This design was run with a modified .lib file in place of the original IHP SG13G2 PDK's. Gate delays, capacitances and power were changed (see the excerpt below), so these are not the results of the original IHP SG13G2. The PDK's .lef, .gds and wire RC files are unchanged.

`src/rtl/ca_source_sequencer.sv`:
```
`default_nettype none
`timescale 1ns/1ps
// +--------------------------------------------------------------------------+
// | ca_source_sequencer: waveform ROM playback with rate divider, valid/ready |
// | output and back-pressure. Optional looping via SEQ_LOOP_EN. Rev 1.0       |
// +--------------------------------------------------------------------------+
module ca_source_sequencer #(
    parameter int ADDR_W = 18,
    parameter int DATA_W = 32,
    parameter int DIV_W  = 16
) (
    input  logic              clk,
    input  logic              rst_n,
    input  logic              start_i,
    input  logic              stop_i,
    input  logic              pause_i,
    input  logic              loop_i,
    input  logic [DIV_W-1:0]  rate_div_i,
    input  logic [ADDR_W-1:0] start_addr_i,
    input  logic [ADDR_W-1:0] end_addr_i,
    output logic [ADDR_W-1:0] rom_addr_o,
    output logic              rom_rd_en_o,
    input  logic [DATA_W-1:0] rom_data_i,
    output logic [DATA_W-1:0] smp_data_o,
    output logic              smp_valid_o,
    input  logic              smp_ready_i,
    output logic              busy_o,
    output logic              done_o,
    output logic              overrun_o,
    output logic              cfg_err_o,
    output logic [15:0]       wrap_cnt_o
);
    typedef enum logic [1:0] {
        S_IDLE  = 2'd0,
        S_RUN   = 2'd1,
        S_PAUSE = 2'd2
    } state_t;

    state_t            state_q, state_d;
    logic [DIV_W-1:0]  div_q, div_d, rate_q, rate_d;
    logic              tick_q, tick_d;
    logic [ADDR_W-1:0] addr_q, addr_d, sa_q, sa_d, ea_q, ea_d;
    logic              last_q, last_d, land_q, land_d, valid_q, valid_d;
    logic [DATA_W-1:0] data_q, data_d;
    logic              overrun_q, overrun_d, cfg_err_q, cfg_err_d;
    logic              w_loop, w_run, w_tick, w_hold, w_rd, w_accept, w_done, w_busy, w_at_end;

`ifdef SEQ_LOOP_EN
    logic        loop_q, loop_d;
    logic [15:0] wrap_q, wrap_d;
    assign w_loop     = loop_q;
    assign wrap_cnt_o = wrap_q;
`else
    logic w_unused_loop;
    assign w_unused_loop = loop_i;
    assign w_loop        = 1'b0;
    assign wrap_cnt_o    = 16'd0;
`endif

    // Reads are gated by the output slot being free or freed this cycle, so a
    // landing sample never overwrites one the solver has not yet taken.
    assign w_busy   = (state_q != S_IDLE);
    assign w_run    = (state_q == S_RUN) && !pause_i && !stop_i;
    assign w_hold   = valid_q && !smp_ready_i;
    assign w_tick   = w_run && tick_q && !last_q;
    assign w_rd     = w_tick && !w_hold;
    assign w_accept = valid_q && smp_ready_i;
    assign w_done   = w_busy && !stop_i && last_q && w_accept;
    assign w_at_end = (addr_q == ea_q);

    assign rom_addr_o  = addr_q;
    assign rom_rd_en_o = w_rd;
    assign smp_data_o  = land_q ? rom_data_i : data_q;
    assign smp_valid_o = valid_q;
    assign busy_o      = w_busy;
    assign done_o      = w_done;
    assign overrun_o   = overrun_q;
    assign cfg_err_o   = cfg_err_q;

    always_comb begin
        state_d   = state_q;
        div_d     = div_q;
        rate_d    = rate_q;
        tick_d    = tick_q;
        addr_d    = addr_q;
        sa_d      = sa_q;
        ea_d      = ea_q;
        last_d    = last_q;
        overrun_d = overrun_q;
        cfg_err_d = cfg_err_q;
        land_d    = w_rd;
        valid_d   = w_rd || w_hold;
        data_d    = land_q ? rom_data_i : data_q;
`ifdef SEQ_LOOP_EN
        loop_d    = loop_q;
        wrap_d    = wrap_q;
`endif
        unique case (state_q)
            S_IDLE: begin
                if (start_i && !stop_i) begin
                    if (start_addr_i <= end_addr_i) begin
                        state_d   = S_RUN;
                        rate_d    = (rate_div_i == '0) ? DIV_W'(1) : rate_div_i;
                        sa_d      = start_addr_i;
                        ea_d      = end_addr_i;
                        addr_d    = start_addr_i;
                        div_d     = '0;
                        tick_d    = 1'b0;
                        last_d    = 1'b0;
                        overrun_d = 1'b0;
                        cfg_err_d = 1'b0;
`ifdef SEQ_LOOP_EN
                        loop_d    = loop_i;
                        wrap_d    = 16'd0;
`endif
                    end else begin
                        cfg_err_d = 1'b1;
                    end
                end
            end
            S_RUN: begin
                if (pause_i) begin
                    state_d = S_PAUSE;
                end
            end
            S_PAUSE: begin
                if (!pause_i) begin
                    state_d = S_RUN;
                end
            end
            default: state_d = S_IDLE;
        endcase

        // Divider phase 0 schedules a tick for the following cycle.
        if (w_run) begin
            tick_d = (div_q == '0);
            div_d  = (div_q == rate_q - DIV_W'(1)) ? '0 : div_q + DIV_W'(1);
        end
        if (w_tick && w_hold) begin
            overrun_d = 1'b1;
        end
        if (w_rd) begin
            if (w_at_end) begin
                if (w_loop) begin
                    addr_d = sa_q;
`ifdef SEQ_LOOP_EN
                    if (wrap_q != 16'hFFFF) begin
                        wrap_d = wrap_q + 16'd1;
                    end
`endif
                end else begin
                    last_d = 1'b1;
                end
            end else begin
                addr_d = addr_q + ADDR_W'(1);
            end
        end
        if (w_done) begin
            state_d = S_IDLE;
        end
        if (stop_i) begin
            state_d = S_IDLE;
            valid_d = 1'b0;
            land_d  = 1'b0;
        end
    end

    always_ff @(posedge clk) begin
        if (!rst_n) begin
            state_q   <= S_IDLE;
            div_q     <= '0;
            rate_q    <= '0;
            tick_q    <= 1'b0;
            addr_q    <= '0;
            sa_q      <= '0;
            ea_q      <= '0;
            last_q    <= 1'b0;
            land_q    <= 1'b0;
            valid_q   <= 1'b0;
            data_q    <= '0;
            overrun_q <= 1'b0;
            cfg_err_q <= 1'b0;
`ifdef SEQ_LOOP_EN
            loop_q    <= 1'b0;
            wrap_q    <= 16'd0;
`endif
        end else begin
            state_q   <= state_d;
            div_q     <= div_d;
            rate_q    <= rate_d;
            tick_q    <= tick_d;
            addr_q    <= addr_d;
            sa_q      <= sa_d;
            ea_q      <= ea_d;
            last_q    <= last_d;
            land_q    <= land_d;
            valid_q   <= valid_d;
            data_q    <= data_d;
            overrun_q <= overrun_d;
            cfg_err_q <= cfg_err_d;
`ifdef SEQ_LOOP_EN
            loop_q    <= loop_d;
            wrap_q    <= wrap_d;
`endif
        end
    end
endmodule
`default_nettype wire
```
`config.mk`:
```
export PLATFORM = ihp-sg13g2
export DESIGN_NAME = ca_source_sequencer
export DESIGN_NICKNAME = d
export VERILOG_FILES = /design/src/rtl/ca_source_sequencer.sv
export SDC_FILE = /design/constraint.sdc
export NUM_CORES = 1
export LEC_CHECK = 0
export BUFFER_PORTS_ARGS = -buffer_cell sg13g2_buf_2
export CAP_MARGIN = 5
export CORE_MARGIN = 35
export CORE_UTILIZATION = 45
export DETAILED_ROUTE_END_ITERATION = 16
export LIB_FILES = /design/modified/sg13g2_stdcell_typ_1p20V_25C.lib
export MAX_ROUTING_LAYER = Metal4
export PLACE_DENSITY_LB_ADDON = 0.08
export SYNTH_ARGS = -nofsm -noshare
export SYNTH_HDL_FRONTEND = slang
export SYNTH_SLANG_ARGS = --single-unit
```
`constraint.sdc`:
```
create_clock -name clk -period 3.35 [get_ports clk]
set_input_delay 0 -clock clk [delete_from_list [all_inputs] [get_ports clk]]
set_output_delay 0 -clock clk [all_outputs]
set_load 0.02 [all_outputs]
```
`ihp-sg13g2_excerpts/config.mk`:
```
# Some lines of ihp-sg13g2/config.mk
# The design's config.mk overrides what is set with ?=.
export DONT_USE_CELLS += \
sg13g2_lgcp_1 \
sg13g2_sighold \
sg13g2_slgcp_1 \
sg13g2_dfrbp_2
export MIN_ROUTING_LAYER    ?= Metal2
export MAX_ROUTING_LAYER    ?= Metal5
```
`ihp-sg13g2_excerpts/tech.lef`:
```
# Some lines of ihp-sg13g2/lef/sg13g2_tech.lef
LAYER Metal2
  TYPE ROUTING ;
  DIRECTION VERTICAL ;
  PITCH 0.48 ;
  WIDTH 0.20 ;
END Metal2
LAYER Metal3
  TYPE ROUTING ;
  DIRECTION HORIZONTAL ;
  PITCH 0.42 ;
  WIDTH 0.20 ;
END Metal3
LAYER Metal4
  TYPE ROUTING ;
  DIRECTION VERTICAL ;
  PITCH 0.48 ;
  WIDTH 0.20 ;
END Metal4
LAYER Metal5
  TYPE ROUTING ;
  DIRECTION HORIZONTAL ;
  PITCH 0.42 ;
  WIDTH 0.20 ;
END Metal5
# Some lines of ihp-sg13g2/lef/sg13g2_stdcell.lef
SITE CoreSite
  CLASS CORE ;
  SIZE 0.48 BY 3.78 ;
END CoreSite
```
`ihp-sg13g2_excerpts/setRC.tcl`:
```
# Some lines of ihp-sg13g2/setRC.tcl
# kohm/um and pF/um, for estimates until the routed wires are extracted.
set_layer_rc -layer Metal2 -resistance 2.53519E-03 -capacitance 1.69121E-04
set_layer_rc -layer Metal3 -resistance 1.54329E-03 -capacitance 1.82832E-04
set_layer_rc -layer Metal4 -resistance 6.31424E-04 -capacitance 1.66454E-04
set_layer_rc -layer Metal5 -resistance 6.84051E-04 -capacitance 8.57431E-05
set_wire_rc -signal -resistance 2.07259E-03 -capacitance 1.73072E-04
set_wire_rc -clock -resistance 2.48603E-03 -capacitance 1.44812E-04
```
`ihp-sg13g2_excerpts/modified/cells.lib`:
```
/* Modified .lib (not the original IHP SG13G2 values) */
/* An excerpt, not the whole library; the values are the modified ones that the flow read. It holds,
   for a selection of cell families, the type with the most total area after synthesis of the first
   run. It also covers part of the worst setup path after layout of the first run. Delay tables are
   given for some arcs of that path, cut to the rows and columns near its slews and loads. Where
   several tables fit an arc's edges, the slowest sets its delay; tables that set no delay on this
   path are left out. Further tables are examples, with their first few index points only.
   Everything else is left out. */
/* /design/modified/sg13g2_stdcell_typ_1p20V_25C.lib (modified) */
library (sg13g2_stdcell_typ_1p20V_25C) {
  delay_model : table_lookup;
  capacitive_load_unit (1,pf);
  leakage_power_unit : "1pW";
  time_unit : "1ns";
  voltage_unit : "1V";
  nom_voltage : 1.2;
  power_lut_template (POWER_7x7ds1) {
    variable_1 : input_transition_time;
    variable_2 : total_output_net_capacitance;
  }
  lu_table_template (TIMING_DELAY_7x7ds1) {
    variable_1 : input_net_transition;
    variable_2 : total_output_net_capacitance;
  }
  power_lut_template (passive_POWER_7x1ds1) {
    variable_1 : input_transition_time;
  }
  cell (sg13g2_a21oi_1) {
    area : 9.072;
    cell_leakage_power : 141.951;
    pin (Y) {
      direction : "output";
      function : "!((A1*A2)+B1)";
    }
    pin (A1) {
      direction : "input";
      capacitance : 0.00295364;
      rise_capacitance : 0.0029262;
      fall_capacitance : 0.00298108;
    }
    pin (A2) {
      direction : "input";
      capacitance : 0.0029885;
      rise_capacitance : 0.0030339;
      fall_capacitance : 0.0029431;
    }
    pin (B1) {
      direction : "input";
      capacitance : 0.00282072;
      rise_capacitance : 0.00288982;
      fall_capacitance : 0.00275163;
    }
  }
  cell (sg13g2_a221oi_1) {
    area : 14.5152;
    pin (Y) {
      direction : "output";
      function : "!((A1*A2)+(B1*B2)+C1)";
      timing () {
        related_pin : "B1";
        timing_sense : negative_unate;
        timing_type : combinational;
        when : "(A1 * !A2 * B2 * !C1)";
        cell_rise (TIMING_DELAY_7x7ds1) {
          index_1 ("0.0186, 0.0966, 0.174");
          index_2 ("0.001, 0.0234");
          values ( \
            "0.10307, 0.319931", \
            "0.131873, 0.352026", \
            "0.152913, 0.38007" \
          );
        }
      }
    }
    pin (A1) {
      direction : "input";
      capacitance : 0.00290722;
      rise_capacitance : 0.00288242;
      fall_capacitance : 0.00293201;
    }
    pin (A2) {
      direction : "input";
      capacitance : 0.00294242;
      rise_capacitance : 0.00298974;
      fall_capacitance : 0.00289511;
    }
    pin (B1) {
      direction : "input";
      capacitance : 0.00286604;
      rise_capacitance : 0.00285789;
      fall_capacitance : 0.00287419;
    }
    pin (B2) {
      direction : "input";
      capacitance : 0.00296018;
      rise_capacitance : 0.00302354;
      fall_capacitance : 0.00289682;
    }
    pin (C1) {
      direction : "input";
      capacitance : 0.00279878;
      rise_capacitance : 0.0028747;
      fall_capacitance : 0.00272286;
    }
  }
  cell (sg13g2_and2_1) {
    area : 9.072;
    cell_leakage_power : 299.99;
    pin (X) {
      direction : "output";
      function : "(A*B)";
      timing () {
        related_pin : "A";
        timing_sense : positive_unate;
        timing_type : combinational;
        cell_rise (TIMING_DELAY_7x7ds1) {
          index_1 ("0.0186, 0.0966, 0.174");
          index_2 ("0.001, 0.0234");
          values ( \
            "0.0808829, 0.1648", \
            "0.120154, 0.205259", \
            "0.145925, 0.232038" \
          );
        }
      }
    }
    pin (A) {
      direction : "input";
      capacitance : 0.00322905;
      rise_capacitance : 0.00323135;
      fall_capacitance : 0.00322674;
    }
    pin (B) {
      direction : "input";
      capacitance : 0.00322087;
      rise_capacitance : 0.00328866;
      fall_capacitance : 0.00315308;
    }
  }
  cell (sg13g2_buf_1) {
    area : 7.2576;
    cell_leakage_power : 237.182;
    pin (X) {
      direction : "output";
      function : "A";
      timing () {
        related_pin : "A";
        timing_sense : positive_unate;
        timing_type : combinational;
        cell_rise (TIMING_DELAY_7x7ds1) {
          index_1 ("0.0186, 0.0966, 0.174");
          index_2 ("0.001, 0.0234, 0.039");
          values ( \
            "0.0919467, 0.213333, 0.293948", \
            "0.153502, 0.276072, 0.356819", \
            "0.192008, 0.315941, 0.396535" \
          );
        }
      }
    }
    pin (A) {
      direction : "input";
      capacitance : 0.00205968;
      rise_capacitance : 0.00208638;
      fall_capacitance : 0.00203299;
    }
  }
  cell (sg13g2_dfrbpq_1) {
    area : 48.9888;
    cell_leakage_power : 571.778;
    pin (Q) {
      direction : "output";
      function : "IQ";
      timing () {
        related_pin : "CLK";
        timing_sense : non_unate;
        timing_type : rising_edge;
        cell_rise (TIMING_DELAY_7x7ds1) {
          index_1 ("0.0186, 0.0966, 0.174");
          index_2 ("0.001, 0.0234, 0.039");
          values ( \
            "0.256352, 0.363352, 0.43439", \
            "0.317968, 0.425911, 0.49714", \
            "0.360065, 0.46781, 0.53902" \
          );
        }
      }
    }
    pin (CLK) {
      direction : "input";
      capacitance : 0.0026312;
      rise_capacitance : 0.00282088;
      fall_capacitance : 0.00240989;
      internal_power () {
        rise_power (passive_POWER_7x1ds1) {
          index_1 ("0.0186, 0.0966, 0.174");
          values ( \
            "0.0138085, 0.0133256, 0.0133586" \
          );
        }
      }
    }
    pin (D) {
      direction : "input";
      capacitance : 0.00134864;
      rise_capacitance : 0.00133905;
      fall_capacitance : 0.00135823;
    }
    pin (RESET_B) {
      direction : "input";
      capacitance : 0.00483233;
      rise_capacitance : 0.00484176;
      fall_capacitance : 0.00482446;
    }
    ff (IQ,IQN) {
      clear : "RESET_B'";
      clocked_on : "CLK";
      next_state : "D";
    }
  }
  cell (sg13g2_inv_1) {
    area : 5.4432;
    cell_leakage_power : 122.856;
    pin (Y) {
      direction : "output";
      function : "!(A)";
      timing () {
        related_pin : "A";
        timing_sense : negative_unate;
        timing_type : combinational;
        cell_rise (TIMING_DELAY_7x7ds1) {
          index_1 ("0.0186, 0.0966, 0.174");
          index_2 ("0.001, 0.0234, 0.039");
          values ( \
            "0.0405125, 0.167247, 0.25243", \
            "0.0784718, 0.250937, 0.339514", \
            "0.0974348, 0.317229, 0.416137" \
          );
        }
      }
    }
    pin (A) {
      direction : "input";
      capacitance : 0.00358431;
      rise_capacitance : 0.003649;
      fall_capacitance : 0.00351964;
    }
  }
  cell (sg13g2_mux2_1) {
    area : 18.144;
    cell_leakage_power : 544.409;
    pin (X) {
      direction : "output";
      function : "(!S*A0)+(S*A1)";
      timing () {
        related_pin : "A0";
        timing_sense : positive_unate;
        timing_type : combinational;
        cell_rise (TIMING_DELAY_7x7ds1) {
          index_1 ("0.0186, 0.0966, 0.174");
          index_2 ("0.001, 0.0234, 0.039");
          values ( \
            "0.112756, 0.213546, 0.276899", \
            "0.163441, 0.264706, 0.328197", \
            "0.197932, 0.300472, 0.364167" \
          );
        }
      }
      internal_power () {
        related_pin : "S";
        rise_power (POWER_7x7ds1) {
          index_1 ("0.0186, 0.0966, 0.174");
          index_2 ("0.001, 0.0234, 0.039");
          values ( \
            "0.00762449, 0.00794419, 0.00796729", \
            "0.00754776, 0.00785125, 0.00790031", \
            "0.00752155, 0.00776557, 0.00781732" \
          );
        }
      }
    }
    pin (A0) {
      direction : "input";
      capacitance : 0.00344788;
      rise_capacitance : 0.00350053;
      fall_capacitance : 0.00339522;
    }
    pin (A1) {
      direction : "input";
      capacitance : 0.00357692;
      rise_capacitance : 0.00362936;
      fall_capacitance : 0.00352448;
    }
    pin (S) {
      direction : "input";
      capacitance : 0.00626238;
      rise_capacitance : 0.00631977;
      fall_capacitance : 0.006205;
    }
  }
  cell (sg13g2_nand2_1) {
    area : 7.2576;
    cell_leakage_power : 188.49;
    pin (Y) {
      direction : "output";
      function : "!(A*B)";
      internal_power () {
        related_pin : "B";
        rise_power (POWER_7x7ds1) {
          index_1 ("0.0186, 0.0966, 0.174");
          index_2 ("0.001, 0.0234, 0.039");
          values ( \
            "0.00168797, 0.00181564, 0.00179428", \
            "0.00155596, 0.00169785, 0.00170234", \
            "0.00165664, 0.00164448, 0.00167659" \
          );
        }
      }
    }
    pin (A) {
      direction : "input";
      capacitance : 0.00253962;
      rise_capacitance : 0.00257632;
      fall_capacitance : 0.00250291;
    }
    pin (B) {
      direction : "input";
      capacitance : 0.00262075;
      rise_capacitance : 0.00272451;
      fall_capacitance : 0.00251698;
    }
  }
  cell (sg13g2_nand3_1) {
    area : 9.072;
    pin (Y) {
      direction : "output";
      function : "!(A*B*C)";
      timing () {
        related_pin : "B";
        timing_sense : negative_unate;
        timing_type : combinational;
        cell_fall (TIMING_DELAY_7x7ds1) {
          index_1 ("0.0966, 0.174, 0.3294, 0.6408");
          index_2 ("0.001, 0.0234, 0.039");
          values ( \
            "0.085645, 0.24091, 0.341858", \
            "0.104152, 0.27498, 0.37769", \
            "0.129105, 0.333209, 0.443894", \
            "0.163683, 0.427344, 0.555773" \
          );
        }
      }
    }
    pin (A) {
      direction : "input";
      capacitance : 0.0025342;
      rise_capacitance : 0.00256585;
      fall_capacitance : 0.00250254;
    }
    pin (B) {
      direction : "input";
      capacitance : 0.00264835;
      rise_capacitance : 0.00274112;
      fall_capacitance : 0.00255558;
    }
    pin (C) {
      direction : "input";
      capacitance : 0.00262167;
      rise_capacitance : 0.00272822;
      fall_capacitance : 0.00251512;
    }
  }
  cell (sg13g2_nor2_1) {
    area : 7.2576;
    cell_leakage_power : 136.824;
    pin (Y) {
      direction : "output";
      function : "!(A+B)";
      timing () {
        related_pin : "B";
        timing_sense : negative_unate;
        timing_type : combinational;
        cell_fall (TIMING_DELAY_7x7ds1) {
          index_1 ("0.0186, 0.0966, 0.174");
          index_2 ("0.001, 0.0234, 0.039");
          values ( \
            "0.0392703, 0.131996, 0.193698", \
            "0.0773217, 0.214408, 0.281372", \
            "0.097633, 0.275941, 0.354757" \
          );
        }
      }
    }
    pin (A) {
      direction : "input";
      capacitance : 0.00279743;
      rise_capacitance : 0.00277121;
      fall_capacitance : 0.00282365;
    }
    pin (B) {
      direction : "input";
      capacitance : 0.00268554;
      rise_capacitance : 0.00275335;
      fall_capacitance : 0.00261771;
    }
  }
  cell (sg13g2_o21ai_1) {
    area : 9.072;
    cell_leakage_power : 288.739;
    pin (Y) {
      direction : "output";
      function : "!((A1+A2)*B1)";
      timing () {
        related_pin : "A1";
        timing_sense : negative_unate;
        timing_type : combinational;
        cell_rise (TIMING_DELAY_7x7ds1) {
          index_1 ("0.0186, 0.0966, 0.174");
          index_2 ("0.001, 0.0234");
          values ( \
            "0.108952, 0.364512", \
            "0.155418, 0.417332", \
            "0.185631, 0.462537" \
          );
        }
      }
    }
    pin (A1) {
      direction : "input";
      capacitance : 0.00364127;
      rise_capacitance : 0.00374131;
      fall_capacitance : 0.00354123;
    }
    pin (A2) {
      direction : "input";
      capacitance : 0.00360785;
      rise_capacitance : 0.00380974;
      fall_capacitance : 0.00340595;
    }
    pin (B1) {
      direction : "input";
      capacitance : 0.0034664;
      rise_capacitance : 0.00356359;
      fall_capacitance : 0.00336921;
    }
  }
  cell (sg13g2_or3_1) {
    area : 12.7008;
    cell_leakage_power : 151.185;
    pin (X) {
      direction : "output";
      function : "(A+B+C)";
      timing () {
        related_pin : "A";
        timing_sense : positive_unate;
        timing_type : combinational;
        cell_rise (TIMING_DELAY_7x7ds1) {
          index_1 ("0.174, 0.3294");
          index_2 ("0.001, 0.0234");
          values ( \
            "0.261148, 0.396637", \
            "0.34113, 0.48166" \
          );
        }
      }
    }
    pin (A) {
      direction : "input";
      capacitance : 0.00228292;
      rise_capacitance : 0.00229223;
      fall_capacitance : 0.00227362;
    }
    pin (B) {
      direction : "input";
      capacitance : 0.00222431;
      rise_capacitance : 0.00225665;
      fall_capacitance : 0.00219197;
    }
    pin (C) {
      direction : "input";
      capacitance : 0.00211471;
      rise_capacitance : 0.00219946;
      fall_capacitance : 0.00202997;
    }
  }
  cell (sg13g2_tiehi) {
    area : 7.2576;
    cell_leakage_power : 83.0345;
    pin (L_HI) {
      direction : "output";
      function : "1";
    }
  }
  cell (sg13g2_xnor2_1) {
    area : 14.5152;
    cell_leakage_power : 288.255;
    pin (Y) {
      direction : "output";
      function : "!(A^B)";
    }
    pin (A) {
      direction : "input";
      capacitance : 0.00680237;
      rise_capacitance : 0.00684253;
      fall_capacitance : 0.00676221;
    }
    pin (B) {
      direction : "input";
      capacitance : 0.00615686;
      rise_capacitance : 0.00618263;
      fall_capacitance : 0.00613108;
    }
  }
  cell (sg13g2_xor2_1) {
    area : 14.5152;
    pin (X) {
      direction : "output";
      function : "(A^B)";
      timing () {
        related_pin : "A";
        timing_sense : positive_unate;
        timing_type : combinational;
        when : "!B";
        cell_fall (TIMING_DELAY_7x7ds1) {
          index_1 ("0.0186, 0.0966, 0.174");
          index_2 ("0.001, 0.0234, 0.039");
          values ( \
            "0.17619, 0.299872, 0.371054", \
            "0.23433, 0.360049, 0.431585", \
            "0.273406, 0.402609, 0.474637" \
          );
        }
      }
    }
    pin (A) {
      direction : "input";
      capacitance : 0.00695178;
      rise_capacitance : 0.00703452;
      fall_capacitance : 0.00686902;
    }
    pin (B) {
      direction : "input";
      capacitance : 0.00621409;
      rise_capacitance : 0.00631229;
      fall_capacitance : 0.00611588;
    }
  }
}
```
# results with the modified .lib
# The excerpt's cells in the synthesized netlist of the first run
# synth_cells_by_type
lib_cell	count	area_um2
dfrbpq_1	108	5290.8
nand2_1	106	769.3
mux2_1	38	689.5
a21oi_1	71	644.1
xnor2_1	31	450.0
and2_1	43	390.1
o21ai_1	38	344.7
buf_1	44	319.3
nor2_1	42	304.8
or3_1	14	177.8
a221oi_1	12	174.2
xor2_1	9	130.6
nand3_1	14	127.0
inv_1	20	108.9
tiehi	1	7.3
types not in the excerpt (24)	186	2125.9
total	777	12054.3

# Worst setup path after layout of the first run, arc by arc
# Loads are pin plus wire capacitance. Wire resistance can move a delay away from a plain table lookup.
# layout_launch
kind	input-to-reg
port_arrival_ns	0.0000
# layout_path_arcs
lib_cell	pins	edges	input_wire_delay_ns	input_slew_ns	load_pF	arc_delay_ns
dlygate4sd3_1	A -> X	fall -> fall	0.0001	0.0002	0.0065	0.6806
buf_2	A -> X	fall -> fall	0.0001	0.0860	0.0232	0.2270
xor2_1	A -> X	fall -> fall	0.0004	0.0899	0.0074	0.2653
nor4_2	B -> Y	fall -> rise	0.0001	0.1482	0.0079	0.3314
nand3_1	B -> Y	rise -> fall	0.0000	0.2645	0.0141	0.2296
nor4_2	A -> Y	fall -> rise	0.0003	0.1758	0.0125	0.3995
or3_1	A -> X	rise -> rise	0.0002	0.2965	0.0148	0.4098
buf_1	A -> X	rise -> rise	0.0001	0.1442	0.0102	0.2277
nor3_2	B -> Y	rise -> fall	0.0001	0.0980	0.0328	0.1858
buf_8	A -> X	fall -> fall	0.0012	0.2824	0.0448	0.3085
a221oi_1	B1 -> Y	fall -> rise	0.0005	0.0771	0.0038	0.1516
nor2_1	B -> Y	rise -> fall	0.0000	0.1405	0.0035	0.1067
# layout_path_end
t_arrival_ns	3.5266
required_ns	3.7116
setup_slack_ns	0.1850

# results with the modified .lib
==> impl_metrics.csv, run 1 <==
group,metric,value,unit
global_route,antenna_found_initial,0,
detailed_routing,first_pass_iters,5,
sta,period_share,0.945,
yosys,yosys.cell_types.count,39,
die,rows,42,
yosys,ys_seq_elements,108,
finish,mostFrequentLayoutCells,"155 x buf_2, 108 x dfrbpq_1, 108 x tiehi",
finish,final_common_cell,"buf_2",
die,dieArea,54600,µm²
placement,post-dp-hpwl,24.2,mm
die,die_w,234,µm
finish,fillers,1300,
die,coreArea,25900,µm²
die,ios,163,
detailed_routing,finalWirelength,30.7,mm
finish,fin_nets,1231,
finish,drive_gt1_frac,0.177,
global_route,grt_pass1_wl,45.2,mm
finish,antenna_cells,0,
power,power.density,219,nW/µm²
clock_network,clk_pin_slew,0.07,ns
sta,max_slew.worst_pin.slew,0.509,ns
detailed_routing,wire_per_inst,26.9,µm
clock_network,root_buffer,"buf_8",
critical_path,crit_chain,"dlygate4sd3_1 > buf_2 > xor2_1 > nor4_2 > nand3_1 > nor4_2 > or3_1 > buf_1 > nor3_2 > buf_8 > a221oi_1 > nor2_1",
critical_path,cp_max_fo,8,
power,power.share.sequential,0.627,
critical_path,crit_top_cell,"nor4_2",
sta,period_needed,3.17,ns
global_route,grt_pass1_vias,6428,
power,power.switching,593,µW
global_route,grt_overflow,0,
detailed_routing,vias,6234,
finish,area_growth,36.5,%
critical_path,cp.arrival,3.53,ns
power,p_int,3.01,mW
power,power.total,3.60,mW
detailed_routing,via_per_inst,5.46,
detailed_routing,drt_iter0_drc,269,
clock_network,insertion_delay,0.59,ns
clock_network,cts_tree,"built",
clock_network,h-tree-depth,4,
sta,skew,0.00734,ns
outcome,violations,"max-fanout violations",
yosys,synth_ff_type,"dfrbpq_1",
yosys,synth_area,12100,µm²
sta,fmax,0.316,GHz
critical_path,required,3.71,ns
die,n_tap_cell,0,
detailed_routing,wl_metal4,649,µm
power,p_leak,1100,nW
power,sw_frac_of_total,0.164,
clock_network,cts_sinks,108,
job,drv_cap,0,
power,pwr-share-clk,0.266,
placement,place_worst_setup_slack,0.0689,ns
sta,hold_violations,0,
critical_path,critical_path_class,"input port to register",
critical_path,cpPeakStageDelay,0.68,ns
placement,gp_congestion,0.682,
clock_network,cts_buffers,17,
sta,whs,0.408,ns
yosys,ys_seq_area_frac,0.439,
yosys,avgSynthCellArea,15.5,µm²
clock_network,cts_buffer_depth,2,
placement,place_area,14100,µm²
global_route,grt_max_degree,17,
finish,postLayoutCellArea,16500,µm²
outcome,status,"finished, violations left",
sta,setup_ws,0.185,ns
die,fp.dieH,234,µm
detailed_routing,ant_nets,0,
power,power_frac_comb,0.107,
detailed_routing,metal3_length,13.3,mm
power,ir_worst_vdd,2.68,mV
die,initial_utilization,0.465,
detailed_routing,post-route-drc-count,0,
critical_path,critPathLaunchType,"input port",
sta,slew_headroom,0.797,
yosys,synthCells,777,
min_path,hp-class,"input port to register",
yosys,ys_warn_count,1,
sta,setup_viol,0,
critical_path,cp_slowest_cell,"dlygate4sd3_1",
detailed_routing,wl_metal2,16.7,mm
sta,slew_violations,0,
critical_path,endpoint_kind,"register",
placement,port_buffers,145,
sta,drv_fanout,1,
global_route,grt_use_total,0.101,
## synth_stat cells, types with 14 or more instances
cell type | count | area [µm²]
a21oi_1 | 71 | 644
a22oi_1 | 16 | 174
and2_1 | 43 | 390
buf_1 | 44 | 319
buf_2 | 18 | 163
buf_4 | 20 | 290
dfrbpq_1 | 108 | 5290
inv_1 | 20 | 109
mux2_1 | 38 | 689
nand2_1 | 106 | 769
nand2b_1 | 29 | 263
nand3_1 | 14 | 127
nand4_1 | 14 | 152
nor2_1 | 42 | 305
nor4_1 | 17 | 185
o21ai_1 | 38 | 345
or3_1 | 14 | 178
xnor2_1 | 31 | 450
## worst paths after layout
path / start / to / slack, ns / cells past startpoint
worst min-delay path: rate_div_i[15] / rate_q[15] / 0.41 / 4
worst max-delay path: end_addr_i[12] / rom_addr_o[7] / 0.18 / 12
worst min register to register: last_q / last_q / 0.48 / 2
worst max register to register: state_q[1] / rom_addr_o[7] / 0.23 / 10
## power groups by stage
stage          combinational [mW]  clock [mW]  sequential [mW]
4_1_cts                     0.379       0.981             2.26
5_1_grt                     0.427        1.02             2.26
3_3_place_gp                0.323           0             2.30
2_1_floorplan               0.213           0             2.30
3_5_place_dp                0.325           0             2.30
6_report                    0.387       0.960             2.26
## registers in the layout, summed over array words and instances, names as in the netlist, 2 cells and up
name / cells
rate_q: 16
data_q: 32
div_q: 16
state_q: 2
ea_q: 18
rom_addr_o: 18
## cell type report
cell class,instances,area [µm²],area share
tie,124,900,0.0547
timing repair buffer,307,3550,0.216
clock buffer,21,786,0.0477
multi-input combinational,561,5810,0.353
sequential,108,5290,0.321
inverter,21,116,0.00706
## critical path, delay by kind of cell
kind,cells,cell delay (ns)
AO/OA/AOI/OAI,1,0.15
XOR/XNOR,1,0.27
buffers and inverters,4,1.45
AND/OR/NAND/NOR,6,1.67
## stage by stage
stage | utilization | TNS (ns) | std cells
2_1_floorplan | - | 0 | 899
3_3_place_gp | 0.545 | 0 | 1025
3_5_place_dp | 0.545 | 0 | 1025
4_1_cts | 0.632 | 0 | 1136
5_1_grt | 0.635 | -0.0149 | 1142
6_report | 0.635 | 0 | 1142
## per-layer routing
layer / part of all wire / up-vias / global-route usage
Metal1: - / 3328 / -
Metal2: 0.54 / 2816 / 0.184
Metal3: 0.44 / 90 / 0.114
Metal4: 0.021 / 0 / 0
Metal5: 0 / - / -
## what timing repair did
| item | CTS | global route |
|---|---|---|
| endpoints found under the setup margin | 0 | 66 |
| endpoints found under the hold margin | 91 | 0 |
| gates resized for setup | 0 | 6 |
| hold buffers | 90 | 0 |
| setup buffers | 0 | 6 |
## logic make-up after synthesis
family / count (synthesis) / share of synthesized area
AO/OA/AOI/OAI: 142 / 0.116
flip-flops: 108 / 0.439
multiplexers: 39 / 0.0589
buffers and inverters: 106 / 0.0796
other: 2 / 0.00120
XOR/XNOR: 40 / 0.0482
AND/OR/NAND/NOR: 340 / 0.257
(Power assumes the default switching activity.)
==> run 2: changes to the inputs <==
--- a/config.mk
+++ b/config.mk
@@ -5,11 +5,11 @@
 export SDC_FILE = /design/constraint.sdc
 export NUM_CORES = 1
 export LEC_CHECK = 0
-export BUFFER_PORTS_ARGS = -buffer_cell sg13g2_buf_2
 export CAP_MARGIN = 5
 export CORE_MARGIN = 35
 export CORE_UTILIZATION = 45
 export DETAILED_ROUTE_END_ITERATION = 16
+export DONT_BUFFER_PORTS = 1
 export LIB_FILES = /design/modified/sg13g2_stdcell_typ_1p20V_25C.lib
 export MAX_ROUTING_LAYER = Metal4
 export PLACE_DENSITY_LB_ADDON = 0.08
# results with the modified .lib
==> run 2 against run 1 <==
Setup slack gained 0.011 ns. Sequential share of layout area grew 2.5 points. Routed wire length grew 3.1%. The flow still finishes with violations (max-fanout violations). Cell count shrank 10%. Critical path depth shrank 2. Hold slack lost 0.18 ns. Register-to-register slack lost 0.03 ns. Global-route usage grew 0.12 points. Combinational power shrank 6.7%. Clock skew shrank 0.0027 ns.
==> impl_metrics.csv, run 2 (synthesis gave the netlist of run 1 again) <==
group,metric,value,unit
outcome,status,"finished, violations left",
outcome,violations,"max-fanout violations",
detailed_routing,wl_metal4,1.08,mm
sta,hold_violations,0,
detailed_routing,via_per_inst,5.96,
power,ir_worst_vdd,17.6,mV
die,rows,42,
power,power.total,3.57,mW
critical_path,r2r_start,"state_q[0]",
clock_network,cts_buffers,17,
job,drv_cap,0,
critical_path,endpoint_kind,"register",
power,p_leak,1150,nW
finish,final_core_util,0.589,
finish,drive_gt1_frac,0.0566,
clock_network,root_buffer,"buf_8",
clock_network,cts_tree,"built",
sta,setup_ws,0.196,ns
placement,post-dp-hpwl,24.4,mm
placement,place_worst_setup_slack,0.0325,ns
critical_path,critical_path_class,"register to register",
clock_network,h-tree-depth,4,
die,fp.dieH,234,µm
detailed_routing,first_pass_iters,4,
min_path,hp-class,"input port to output pin",
sta,drv_fanout,1,
sta,setup_viol,0,
clock_network,clk_pin_slew,0.06,ns
sta,slew_headroom,0.755,
detailed_routing,finalWirelength,31.6,mm
critical_path,r2r_slack,0.20,ns
finish,postLayoutCellArea,15300,µm²
finish,top_register,"data_q",
detailed_routing,drt_iter0_drc,336,
finish,stdcell_count,1025,
placement,gp_congestion,0.687,
critical_path,cp_num_buf_inv,3,
global_route,grt_max_degree,36,
clock_network,cts_buffer_depth,2,
critical_path,cpPeakStageDelay,0.77,ns
die,dieArea,54600,µm²
critical_path,critPathLaunchType,"register",
detailed_routing,vias,6105,
critical_path,crit_family,"buffers and inverters",
sta,period_needed,3.15,ns
finish,largest_register_ffs,32,
clock_network,cts_sinks,108,
finish,area_growth,26.6,%
critical_path,cp.arrival,3.53,ns
global_route,grt_pass1_vias,6132,
detailed_routing,wire_per_inst,30.8,µm
critical_path,required,3.72,ns
clock_network,insertion_delay,0.59,ns
placement,place_area,12700,µm²
power,pwr-share-clk,0.268,
power,sw_frac_of_total,0.163,
die,n_tap_cell,0,
global_route,grt_pass1_wl,45.5,mm
detailed_routing,wl_metal2,16.8,mm
detailed_routing,post-route-drc-count,0,
power,p_int,2.99,mW
min_path,hp-start,"rom_data_i[11]",
sta,fmax,0.317,GHz
global_route,grt_use_total,0.102,
critical_path,crit_chain,"nand2b_1 > nor4_2 > nand2_1 > dlygate4sd3_1 > buf_1 > a21o_1 > buf_2 > nor2_1 > o21ai_1 > a21oi_1",
sta,skew,0.00465,ns
die,die_w,234,µm
finish,mostFrequentLayoutCells,"108 x dfrbpq_1, 108 x tiehi, 106 x nand2_1",
power,power_frac_comb,0.101,
global_route,grt_overflow,0,
detailed_routing,metal3_length,13.7,mm
power,power.density,234,nW/µm²
sta,slew_violations,0,
die,initial_utilization,0.465,
critical_path,startpoint,"state_q[0]",
sta,period_share,0.942,
global_route,antenna_found_initial,0,
critical_path,cp_max_fo,8,
power,power.share.sequential,0.631,
power,power.switching,580,µW
placement,placed_cells_incl_taps,889,
placement,port_buffers,0,
die,ios,163,
sta,max_slew.worst_pin.slew,0.615,ns
die,coreArea,25900,µm²
detailed_routing,ant_nets,0,
finish,antenna_cells,0,
finish,fin_nets,1114,
critical_path,cp_slowest_cell,"dlygate4sd3_1",
[run 2: cell count changes in the layout (fill, tap and decap cells not counted), sizes merged]
cell	change
buf	-118
dlygate4sd3	+1
[run 2: metrics by stage]
stage	hold slack (ns)	TNS (ns)
3_3_place_gp	0.151	0
4_1_cts	0.222	0
5_1_grt	0.205	-0.357
2_1_floorplan	0.125	0
3_5_place_dp	0.153	0
6_report	0.228	0
[run 2: final cells by class]
cell class / instances / area (µm²)
multi-input cells: 561 / 5820
flip-flops and latches: 108 / 5290
fillers: 1377 / 10700
repair buffers: 190 / 2350
inverters: 21 / 116
tie cells: 124 / 900
clock buffers: 21 / 786
[run 2: per-layer routing]
metal / GRT usage / vias to the layer above / part of all wire
Metal5: - / - / 0
Metal4: 0.00289 / 0 / 0.034
Metal3: 0.118 / 159 / 0.43
Metal2: 0.181 / 2854 / 0.53
Metal1: - / 3092 / -
[run 2: repair_timing]
item / 4_1_cts / 5_1_grt
setup buffers: 0 / 17
setup endpoints to repair: 2 / 60
resized for setup: 1 / 12
pin swaps: 0 / 10
endpoints found under the hold margin: 93 / 0
gates cloned: 0 / 0
hold buffers: 91 / 0
[run 2: power by group through the flow]
stage | sequential [mW] | combinational, mW | clock, mW
5_1_grt | 2.25 | 0.398 | 1.02
3_5_place_dp | 2.30 | 0.276 | 0
4_1_cts | 2.25 | 0.341 | 0.977
6_report | 2.25 | 0.361 | 0.955
2_1_floorplan | 2.30 | 0.213 | 0
3_3_place_gp | 2.29 | 0.272 | 0
[run 2: path summary, 6_finish.rpt]
kind               endpoint  cells past startpoint
min          smp_data_o[11]                      1
min reg2reg          last_q                      2
max          rom_addr_o[13]                     10
max reg2reg  rom_addr_o[13]                     10
